**config.mk**
```make
export PLATFORM = asap7
export DESIGN_NAME = uart_tx_fifo
export DESIGN_NICKNAME = d
export VERILOG_FILES = /design/src/rtl/uart_tx_fifo.sv
export SDC_FILE = /design/constraint.sdc
export NUM_CORES = 1
export LEC_CHECK = 0
export ABC_AREA = 0
export BUFFER_PORTS_ARGS = -buffer_cell BUFx4_ASAP7_75t_R
export CAP_MARGIN = 40
export CORE_UTILIZATION = 55
export CORNER = TC
export DETAILED_ROUTE_END_ITERATION = 8
export PLACE_DENSITY = 0.83
export SLEW_MARGIN = 15
export SYNTH_ARGS = -nofsm -noshare
export SYNTH_HDL_FRONTEND = slang
export SYNTH_SLANG_ARGS = --single-unit
```
**constraint.sdc**
```tcl
# times in ps, capacitances in fF
create_clock -name clk -period 910 [get_ports clk]
set_input_delay 136.5 -clock clk [delete_from_list [all_inputs] [get_ports clk]]
set_output_delay 136.5 -clock clk [all_outputs]
set_load 1 [all_outputs]
```
**src/rtl/uart_tx_fifo.sv**
```systemverilog
`default_nettype none
// ============================================================================
// Module   : uart_tx_fifo
// Brief    : Byte FIFO feeding an 8-bit UART transmitter (8N1, or 8E1 when
//            UART_TX_PARITY_EN is defined).
// Revision : 1.0 - initial release
// ============================================================================
module uart_tx_fifo #(
  parameter int CLK_PER_BIT     = 868,
  parameter int FIFO_DEPTH_LOG2 = 4
) (
  input  logic       clk,
  input  logic       rst,
  input  logic [7:0] tx_data,
  input  logic       tx_valid,
  output logic       tx_ready,
  output logic       UART_TX,
  output logic       tx_busy
);

  localparam int DEPTH = 1 << FIFO_DEPTH_LOG2;
  localparam int CNT_W = $clog2(CLK_PER_BIT);
  localparam logic [CNT_W-1:0]           BIT_RELOAD = CNT_W'(CLK_PER_BIT - 1);
  localparam logic [CNT_W-1:0]           CNT_ONE    = CNT_W'(1);
  localparam logic [FIFO_DEPTH_LOG2-1:0] PTR_ONE    = FIFO_DEPTH_LOG2'(1);
  localparam logic [FIFO_DEPTH_LOG2:0]   COUNT_ONE  = (FIFO_DEPTH_LOG2 + 1)'(1);
  localparam logic [FIFO_DEPTH_LOG2:0]   FULL_COUNT = (FIFO_DEPTH_LOG2 + 1)'(DEPTH);

`ifdef UART_TX_PARITY_EN
  typedef enum logic [2:0] {IDLE, START, DATA, PARITY, STOP} state_t;
`else
  typedef enum logic [2:0] {IDLE, START, DATA, STOP} state_t;
`endif

  // ---------------------------------------------------------------- FIFO
  logic [7:0]                 mem [DEPTH];
  logic [FIFO_DEPTH_LOG2-1:0] wr_ptr;
  logic [FIFO_DEPTH_LOG2-1:0] rd_ptr;
  logic [FIFO_DEPTH_LOG2:0]   count;
  logic                       full;
  logic                       empty;
  logic                       push;
  logic                       pop;

  // Ready depends on the registered count only, so a full FIFO refuses a
  // push even when the serializer pops on the same edge.
  assign full     = (count == FULL_COUNT);
  assign empty    = (count == '0);
  assign tx_ready = !full;
  assign push     = tx_valid && !full;

  always_ff @(posedge clk) begin
    if (rst) begin
      wr_ptr <= '0;
      rd_ptr <= '0;
      count  <= '0;
    end else begin
      if (push) wr_ptr <= wr_ptr + PTR_ONE;
      if (pop)  rd_ptr <= rd_ptr + PTR_ONE;
      case ({push, pop})
        2'b10:   count <= count + COUNT_ONE;
        2'b01:   count <= count - COUNT_ONE;
        default: count <= count;
      endcase
    end
  end

  always_ff @(posedge clk) begin
    if (!rst && push) mem[wr_ptr] <= tx_data;
  end

  // ---------------------------------------------------------- serializer
  state_t           state, state_nxt;
  logic [CNT_W-1:0] bit_cnt, bit_cnt_nxt;
  logic [2:0]       bit_idx, bit_idx_nxt;
  logic [7:0]       data_reg, data_nxt;
  logic             tx_q, tx_nxt;
  logic             bit_done;

  assign bit_done = (bit_cnt == '0);

  always_ff @(posedge clk) begin
    if (rst) begin
      state    <= IDLE;
      bit_cnt  <= '0;
      bit_idx  <= '0;
      data_reg <= '0;
      tx_q     <= 1'b1;
    end else begin
      state    <= state_nxt;
      bit_cnt  <= bit_cnt_nxt;
      bit_idx  <= bit_idx_nxt;
      data_reg <= data_nxt;
      tx_q     <= tx_nxt;
    end
  end

  always_comb begin
    state_nxt   = state;
    bit_cnt_nxt = bit_done ? BIT_RELOAD : (bit_cnt - CNT_ONE);
    bit_idx_nxt = bit_idx;
    data_nxt    = data_reg;
    tx_nxt      = tx_q;
    pop         = 1'b0;
    case (state)
      IDLE: begin
        tx_nxt      = 1'b1;
        bit_cnt_nxt = '0;
        if (!empty) begin
          pop         = 1'b1;
          data_nxt    = mem[rd_ptr];
          tx_nxt      = 1'b0;
          bit_cnt_nxt = BIT_RELOAD;
          state_nxt   = START;
        end
      end
      START: begin
        if (bit_done) begin
          state_nxt   = DATA;
          bit_idx_nxt = '0;
          tx_nxt      = data_reg[0];
        end
      end
      DATA: begin
        if (bit_done) begin
          if (bit_idx == 3'd7) begin
`ifdef UART_TX_PARITY_EN
            state_nxt = PARITY;
            tx_nxt    = ^data_reg;
`else
            state_nxt = STOP;
            tx_nxt    = 1'b1;
`endif
          end else begin
            bit_idx_nxt = bit_idx + 3'd1;
            tx_nxt      = data_reg[bit_idx + 3'd1];
          end
        end
      end
`ifdef UART_TX_PARITY_EN
      PARITY: begin
        if (bit_done) begin
          state_nxt = STOP;
          tx_nxt    = 1'b1;
        end
      end
`endif
      STOP: begin
        if (bit_done) begin
          // Chain straight into the next start bit so frames run back-to-back.
          if (!empty) begin
            pop       = 1'b1;
            data_nxt  = mem[rd_ptr];
            tx_nxt    = 1'b0;
            state_nxt = START;
          end else begin
            tx_nxt      = 1'b1;
            bit_cnt_nxt = '0;
            state_nxt   = IDLE;
          end
        end
      end
      default: begin
        state_nxt = IDLE;
        tx_nxt    = 1'b1;
      end
    endcase
  end

  assign UART_TX = tx_q;
  assign tx_busy = (state != IDLE) || !empty;

endmodule
`default_nettype wire

```
## Word level (Yosys, flattened, before mapping)

Memories as Yosys holds them, arrays and structs flattened. A register that Yosys moved wholly into a read port is not among the register bits.
Index checks and enable logic that the tools add are counted.

| storage, ports and cells | value |
|---|---|
| register bits | 38 |
| RAM bits | 128 |
| bits of input ports | 11 |
| word-level logic and storage cells | 81 |
| memories kept | 1 |

| operators by class | value |
|---|---|
| add/sub/neg operators | 6 |
| magnitude comparators | 1 |
| equal/unequal tests | 13 |
| mux-type cells | 35 |
| reduce and logical (&&, ||, !) cells | 17 |

Memory list:

| name | depth | width | read ports | clocked after memory_dff | write ports | RTL line | source |
|---|---|---|---|---|---|---|---|
| mem | 16 | 8 | 1 | 1 | 1 | 36 | `logic [7:0] mem [DEPTH];` |

Operators by type and width:

| operator | count |
|---|---|
| $mux W10 | 4 |
| $mux W3 | 8 |
| $pmux W10 S2 | 1 |
| $mux W8 | 2 |
| $pmux W8 S2 | 1 |
| $ne A2 B2 Y1 const B | 6 |
| $pmux W3 S4 | 1 |
| $mux W1 | 11 |
| $logic_not A10 Y1 | 1 |
| $pmux W5 S2 | 1 |
| $sub A10 B1 Y10 const B | 1 |
| $add A4 B1 Y4 const B | 2 |
| $mux W4 | 2 |
| $eq A3 B2 Y1 const B | 2 |
| $pmux W3 S2 | 1 |
| $reduce_bool A2 Y1 | 3 |
| $add A5 B1 Y5 const B | 1 |
| $eq A5 B5 Y1 const B | 1 |
| $logic_not A5 Y1 | 1 |
| $reduce_and A5 Y1 | 1 |
| $sub A5 B1 Y5 const B | 1 |
| $lt A3 B4 Y1 const B | 1 |
| $pmux W1 S4 | 1 |
| $reduce_and A4 Y1 | 1 |
| 14 further kinds | 17 |

## Longest topological paths before layout

Gate-level depths: netlist of the first run.

| logic depth | value |
|---|---|
| depth after elaboration | 6 |
| depth in mapped cells | 10 |
| gate-level depth less buffers | 8 |

## Worst setup path after synthesis of the first run

Ideal clock, no wire load.

| timing | value |
|---|---|
| path type | input port to flip-flop |
| start point | input port tx_valid |
| end point | register count[2] |
| setup time | 21.7 ps |
| data arrival time | 357.7 ps |
| path slack | 530.7 ps |
| stages on the path | 9 |
| path buffers | 1 |
| path through | INVx2 AO21x2 AND3x1 BUFx6f FAx1 INVx1 OA211x2 OR3x1 AOI21x1 |

| on the way | value |
|---|---|
| longest elaborated chain between the ends | 3 |
| elaborated cells between the ends (all ways) | 5 |

Ends and longest elaborated chain:

| what | RTL line | source |
|---|---|---|
| from (decl) | 15 | `input logic tx_valid,` |
| $logic_and A1 B1 Y1 (*) | 50 | `assign push = tx_valid && !full;` |
| $eq A2 B1 Y1 or $eq A2 B2 Y1 (tied branches) | 60 | `case ({push, pop})` |
| $pmux W5 S2 or $reduce_bool A2 Y1 (tied branches) | n/a |  |
| to (signal assigned) | 61 | `2'b10: count <= count + COUNT_ONE;` |
| to (signal assigned) | 62 | `2'b01: count <= count - COUNT_ONE;` |
| to (signal assigned) | 63 | `default: count <= count;` |
| to (decl) | 39 | `logic [FIFO_DEPTH_LOG2:0] count;` |

Every way passes the cells marked *; elsewhere a longest branch is shown, timed or not.
A chain may end at the register's enable or synchronous reset.

## Final worst setup path of the first run

| timing | value |
|---|---|
| start point | register count[2] |
| end point | output port tx_busy |

| on the way | value |
|---|---|
| longest elaborated chain between the ends | 3 |

Ends and longest elaborated chain:

| what | RTL line | source |
|---|---|---|
| $logic_not A5 Y1 | 48 | `assign empty = (count == '0);` |
| $logic_not A1 Y1 | 171 | `assign tx_busy = (state != IDLE) \|\| !empty;` |
| $logic_or A1 B1 Y1 | 171 |  |
| to (decl) | 18 | `output logic tx_busy` |

Every way passes these cells.

==> results of run 1 <==
==> per-layer routing <==
metal	vias to the layer above	track usage [%]	routed length, µm	share of wire, %
M3	409	17.7	1000	49
M6	0	0	0	0
M1	2997	-	-	-
M4	30	2.76	219	11
M2	4086	22.5	806	39
M7	-	0	0	0
M5	0	1.55	21	1.0
==> stage by stage <==
stage               std cells  hold WS, ps  worst slack (ps)
floorplan                 909         63.6               531
CTS                       991         65.1               495
finish                    991         64.9               498
global route              991         66.9               485
detailed placement        959         64.6               474
global placement          959         64.7               479
==> worst max path at each step <==
| stage | startpoint | end | cells after the start |
|---|---|---|---|
| floorplan | tx_valid | count[2] | 9 |
| global placement | rst | mem[8][6] | 5 |
| detailed placement | rst | mem[5][7] | 6 |
| CTS | count[2] | tx_busy | 3 |
| global route | count[2] | tx_busy | 3 |
| finish | count[2] | tx_busy | 3 |
==> kinds of logic (layout without fill, tap and decap cells) <==
kind of cell	after synthesis	count (layout)	synth area share (%)
adders and majority gates	1	1	0.171
and+or+nand+nor	297	297	22.6
AOI/OAI and AO/OA	309	309	27.2
buffers and inverters	123	97	7.34
xor gates and xnor gates	10	10	1.35
DFF	169	169	41.3
==> placed cells by master (no fill, tap or decap), drive strengths merged, types with 14 or more instances in the layout <==
cell | Yosys | final
NOR2 | 103 | 103
OA211 | 31 | 31
OR3 | 15 | 15
DFFHQN | 169 | 169
OA21 | 61 | 61
NAND2 | 66 | 66
INV | 49 | 55
AO21 | 150 | 150
AND2 | 67 | 67
AND3 | 14 | 14
BUF | 74 | 37
AOI21 | 26 | 26
==> report_power, final <==
group	switching [mW]	internal (mW)	leakage, nW
Clock	0.0979	0.129	9.54
Sequential	0.0463	0.303	37.2
Combinational	0.153	0.172	65.1
==> layout make-up <==
type | instances | share of cell area (%)
Timing Repair Buffer | 16 | 1.27
Tap cell | 108 | 2.52
Clock buffer | 21 | 4.10
Clock inverter | 11 | 1.87
Multi-Input combinational cell | 617 | 49.0
Sequential cell | 169 | 39.5
Inverter | 49 | 1.76
==> worst max-delay path: stages, from the launching register on <==
cell and delay [ps]:
DFFHQNx1 83, AND5x2 65, NAND2x1 13, BUFx4 26
==> impl_results.rst, run 1 <==
.. list-table::
   :header-rows: 1

   * - Metric
     - Value
   * - Outcome
     - completed
   * - Hold bufs inserted after CTS
     - 0
   * - Total wire length after detailed routing
     - 2.05 mm
   * - Via count
     - 7,522
   * - Cts bufs inserted
     - 17
   * - Synth Cell Area
     - 119 µm²
   * - Mapped Avg Cell Area
     - between 0.1 and 0.15 µm²
   * - Most common cell in the synthesized netlist
     - DFFHQNx1
   * - Hold violation count in the final report
     - 0
   * - Final critical-path share of the clock period
     - 45.3%
   * - Number of routed nets with antenna violations
     - 0
   * - Endpoint required time on the critical path
     - 774 ps
   * - Placed standard-cell area
     - 117 µm²
   * - Register Area
     - 49.3 µm²
   * - Die area
     - 280 µm²
   * - Number of gates resized after cts
     - 0
   * - Post-synth top area share
     - 41.3%
   * - Die height
     - 16.7 µm
   * - Fillers
     - between 900 and 1,000
   * - Detailed Place HPWL
     - around 1.3 mm
   * - Crit Path Category
     - reg2out
   * - Crit Path Max Fanout
     - 8
   * - H-Tree Level Count
     - 4
   * - FF-to-FF Start
     - count[2]
   * - Source-to-sink clock delay at the later pin of the worst-skew pair
     - just under 90 ps
   * - Hold wc startpoint
     - mem[2][1]
   * - Sink Count
     - 169
   * - Pin count of the biggest net entering global routing
     - 49
   * - Sort of element at the end of the critical path
     - output port
   * - Clock Skews
     - 6.82 ps
   * - Clock period minus final worst setup slack
     - 412 ps
   * - Overflow after GRT
     - 0
   * - Via density
     - ~7.6
   * - Highest ir drop seen on vdd
     - 2.73 mV
   * - Unrepaired setup endpoints after global routing
     - no
   * - Std-Cell Core Area
     - 214 µm²
   * - Post-CTS setup buffers
     - 0
   * - CTS tree
     - done
   * - Distinct cell type count after synthesis
     - 36
   * - Crit start category
     - flop
   * - Post-route cell area
     - 125 µm²
   * - Dominant cells by area after synthesis
     - DFFHQNx1 (41%), AO21x1 (11%), NOR2x1 (7.6%)
   * - Max-cap check violation count
     - 0
   * - Vias in the first global route
     - 6,790
   * - Initial Util
     - 55.7%
   * - WL/cell
     - about 2.1 µm
   * - Clock root buffer
     - BUFx4
   * - Overall power of the completed layout
     - 0.902 mW
   * - Post-Synthesis Net Count
     - between 900 and 1,000
   * - Drc violations
     - 0
   * - Power density relative to cell area
     - 7220 nW/µm²
   * - Slew @ Worst Pin
     - between 150 and 200 ps
   * - Setup Total Neg Slack
     - 0 ps
   * - Post-synth top area cell
     - DFFHQNx1
   * - Area added between synthesis and finish
     - 4.74%
   * - Count of warnings emitted by yosys
     - 1
   * - Clock input transition at the sequential cells of the worst setup and hold paths
     - approximately 18 ps
   * - Count of mapped cells out of synthesis
     - 909
   * - Register area share after synthesis
     - 41.3%
   * - Row Count
     - 54
   * - Diode insertion count for antenna repair
     - 0
   * - Worst rel slew slack
     - 39.6%
   * - Worst R2R End
     - count[4]
   * - Final nets
     - 882
   * - Number of optimization iterations in the first detailed-route pass
     - 4
   * - Top post-synthesis cells by count
     - DFFHQNx1 (169), AO21x1 (145), NOR2x1 (103)
   * - Most used flip-flop cell after synthesis
     - DFFHQNx1
   * - Routability cong.
     - around 0.55
   * - # IOs
     - 14
   * - Max Fclk
     - 2.43 GHz
   * - Setup slack on the worst flop-to-flop path
     - about 510 ps
   * - Combined area of the multi-input logic cells
     - around 60 µm²
   * - Port buffer count
     - 13
   * - Worst path arrival time
     - 276 ps
   * - Layout Utilization
     - roughly three fifths
   * - Layout cell share with drive strength beyond 1
     - between 20 and 30%
   * - Cell count of the worst hold path
     - 2
   * - Max-slew violation count
     - 0
   * - Flop and latch count out of synthesis
     - 169
   * - Finish-stage setup viols
     - 0
   * - Leakage power of the design
     - 112 nW
   * - DR iter-0 viols
     - about 150
   * - Flip-flop count of the largest register, all copies and words added
     - 128
   * - Worst Hold Path EP
     - mem[2][1]
   * - Horizontal die dimension
     - ~17 µm
   * - Combined global-route utilization of all metal layers
     - 9.11%
   * - Type of the tightest min-delay check
     - reg2reg
   * - Async set-or-reset flop fraction in the synthesized netlist
     - 0%
   * - Worst Reg-to-Reg Cells
     - 8
   * - Wire length of the first global-routing pass
     - 3.33 mm
   * - CTS Buffer Depth
     - 2
Power figures use the tool's default switching activity.
==> run 2: changes to the inputs <==
ABC_AREA = 1   (was 0)
clock period = 420 ps   (was 910 ps; I/O delays follow)
==> run 2 against run 1 <==
Synthesized cell count decreased by 1.5%. Critical path depth is 12 higher. Non-clock buffer count rose by 9. Clock power increased by 100%. Count of clock-buffer cells in the layout stayed put. Synthesized area decreased by 2.8%. Utilization up 1.4 points. Critical path type is now reg2reg.
==> impl_results.rst, run 2 <==
.. list-table::
   :header-rows: 1

   * - Metric
     - Value
   * - Outcome
     - completed
   * - Largest stage delay on the critical path
     - approximately 74 ps
   * - Std-Cell Core Area
     - 207 µm²
   * - Via density
     - 7.41
   * - Distinct cell type count after synthesis
     - 32
   * - Crit Path Category
     - reg2reg
   * - Hold violation count in the final report
     - 0
   * - Highest ir drop seen on vdd
     - 5.20 mV
   * - Routability cong.
     - roughly 0.55
   * - Overflow after GRT
     - 0
   * - Combined global-route utilization of all metal layers
     - 9.19%
   * - Sort of element at the end of the critical path
     - flop
   * - Flip-flop count of the largest register, all copies and words added
     - 128
   * - Type of the tightest min-delay check
     - in2reg
   * - Wire length of the first global-routing pass
     - 3.21 mm
   * - Final critical-path share of the clock period
     - 91.7%
   * - Main combinational cell family by area after synthesis
     - compound AO/OA/AOI/OAI gates
   * - Register Area
     - 49.3 µm²
   * - Unrepaired setup endpoints after global routing
     - no
   * - Drc violations
     - 0
   * - Worst rel slew slack
     - 46.9%
   * - Max Fclk
     - 2.60 GHz
   * - Post-synth top area cell
     - DFFHQNx1
   * - Worst hold slack across all endpoints
     - roughly 15 ps
   * - Source-to-sink clock delay at the later pin of the worst-skew pair
     - between 80 and 90 ps
   * - WL/cell
     - 1.97 µm
   * - Leakage power of the design
     - 102 nW
   * - Dominant cells by area after synthesis
     - DFFHQNx1 (43%), AO21x1 (21%), NOR2x1 (11%)
   * - Cell repeated most along the worst path
     - INVx1
   * - Count of warnings emitted by yosys
     - 1
   * - Post-synth top area share
     - 42.5%
   * - # IOs
     - 14
   * - DR iter-0 viols
     - 178
   * - Post-Synthesis Net Count
     - approximately 910
   * - Die area
     - 273 µm²
   * - Power density relative to cell area
     - around 16,000 nW/µm²
   * - Clock input transition at the sequential cells of the worst setup and hold paths
     - 19 ps
   * - Post-CTS setup buffers
     - 0
   * - Die height
     - 16.5 µm
   * - Setup slack of the critical path after layout
     - 35.0 ps
   * - Worst path arrival time
     - 456 ps
   * - Setup Total Neg Slack
     - 0 ps
   * - Async set-or-reset flop fraction in the synthesized netlist
     - 0%
   * - Register area share after synthesis
     - 42.5%
   * - Number of gates resized after cts
     - 0
   * - Detailed Place HPWL
     - 1.25 mm
   * - Via count
     - 7,443
   * - Most common cell after layout, fill and taps aside
     - AO21x1
   * - Diode insertion count for antenna repair
     - 0
   * - Clock period minus final worst setup slack
     - 385 ps
   * - Total wire length after detailed routing
     - 1.98 mm
   * - Finish-stage setup viols
     - 0
   * - Pin count of the biggest net entering global routing
     - 65
   * - Slew @ Worst Pin
     - about 170 ps
   * - Port buffer count
     - 13
   * - Combined area of the multi-input logic cells
     - 59.8 µm²
   * - Vias in the first global route
     - 6,708
   * - Compound-Gate Fraction of Synth Area
     - 28.7%
   * - Area share of and/or/nand/nor cells after synthesis
     - 22.0%
   * - Max-cap check violation count
     - 0
   * - Number of optimization iterations in the first detailed-route pass
     - 4
   * - CTS tree
     - done
   * - Top post-synthesis cells by count
     - AO21x1 (272), DFFHQNx1 (169), NOR2x1 (144)
   * - H-Tree Level Count
     - 4
   * - Post-synthesis xor/xnor area fraction
     - 0.692%
   * - Most used flip-flop cell after synthesis
     - DFFHQNx1
   * - Cts bufs inserted
     - 17
   * - Row Count
     - 53
   * - Adder-cell share of the synthesized area
     - 0.176%
   * - Fillers
     - 990
   * - Flop and latch count out of synthesis
     - 169
   * - Crit Path Max Fanout
     - 4
   * - Cell at the slowest stage of the critical path
     - DFFHQNx1
   * - Max-slew violation count
     - 0
   * - CTS Buffer Depth
     - 2
   * - Initial Util
     - 56.0%
   * - Crit start category
     - flop
   * - Horizontal die dimension
     - around 17 µm
   * - Clock Skews
     - 8.12 ps
   * - Number of routed nets with antenna violations
     - 0
   * - Synth Cell Area
     - 116 µm²
   * - Sink Count
     - approximately 170
   * - Area added between synthesis and finish
     - 6.75%
   * - Endpoint required time on the critical path
     - 491 ps
   * - Commonest non-fill, non-tap cells in the layout
     - AO21x1 (272), DFFHQNx1 (168), NOR2x1 (144), NAND2x1 (44), INVx1 (40)
   * - Hold bufs inserted after CTS
     - 0
   * - Count of mapped cells out of synthesis
     - 895
   * - Cell-by-cell trace of the critical path
     - NAND2x2 -> INVx1 -> NAND2x1 -> OAI21x1 -> INVx1 -> NAND3x1 -> INVx1 -> FAx1 -> INVx1 -> AND3x1 -> AOI22x1 -> AOI21x1 -> NAND2x1 -> AND2x2 -> NOR2x1
   * - Layout cell share with drive strength beyond 1
     - 16.7%
   * - Final nets
     - 898
   * - Place WS
     - about 33 ps
   * - Mapped Avg Cell Area
     - roughly 0.13 µm²
   * - Clock root buffer
     - BUFx4
   * - Most common cell in the synthesized netlist
     - AO21x1
run 2: cell types whose count changed in the layout (fill, tap and decap cells not counted), moves of 11 or more:
cell     delta
AND2x2     -37
AND4x1     -11
AO21x1    +127
NAND2x1    -21
NOR2x1     +41
NOR2x2     +17
OA211x2    -28
OA21x2     -47
run 2: final timing paths:
check	start	end	slack (ps)	depth (start not counted)
min reg2reg	UART_TX	UART_TX	66	2
max reg2reg	count[3]	count[4]	35	15
max	count[3]	count[4]	35	15
min	rst	bit_cnt[6]	15	2
run 2: logic make-up (layout without fill, tap and decap cells):
family,after synthesis,in the layout
AOI/OAI and AO/OA,353,353
and+or+nand+nor,273,273
DFF,169,169
buffers and inverters,94,98
xor gates and xnor gates,5,5
adders and majority gates,1,1
run 2: worst max-delay path, delay by kind of cell, from the launching register on:
family | cells | cell delay [ps]
AO/OA/AOI/OAI | 3 | 47
flip-flops | 1 | 74
buffers and inverters | 4 | 82
adder cells (fa/ha/maj) | 1 | 27
AND/OR/NAND/NOR | 7 | 140
run 2: metrics by stage:
| stage | cell area [µm²] | std cells | util (%) | power (mW) |
|---|---|---|---|---|
| after floorplan | 116 | 895 | - | 1.43 |
| after detailed placement | 116 | 973 | 56.2 | 1.51 |
| after CTS | 124 | 1005 | 59.8 | 1.96 |
| final | 124 | 1005 | 59.8 | 1.95 |
| after global placement | 116 | 973 | 56.2 | 1.51 |
| after global routing | 124 | 1005 | 59.8 | 2.01 |
run 2: routing by layer:
metal / vias up / wire length [µm] / global-route usage (%) / share of wire, %
M7: - / 0 / 0 / 0
M6: 0 / 0 / 0 / 0
M5: 0 / 28 / 1.75 / 1.4
M4: 33 / 199 / 2.05 / 10
M3: 385 / 962 / 18.2 / 49
M2: 4023 / 791 / 22.7 / 40
M1: 3002 / - / - / -
run 2: layout make-up:
type / count / area share, %
clock inverter: 11 / 2.25
clock buffer: 21 / 3.65
timing repair buffer: 25 / 1.97
multi-input combinational: 632 / 48.3
tap: 106 / 2.50
sequential: 169 / 39.8
inverter: 41 / 1.46
run 2: power breakdown:
| group | internal, mW | switching, mW | leakage [nW] |
|---|---|---|---|
| logic | 0.368 | 0.396 | 55.9 |
| clock network | 0.246 | 0.209 | 8.57 |
| registers | 0.655 | 0.0786 | 37.8 |
| total | 1.27 | 0.684 | 102 |
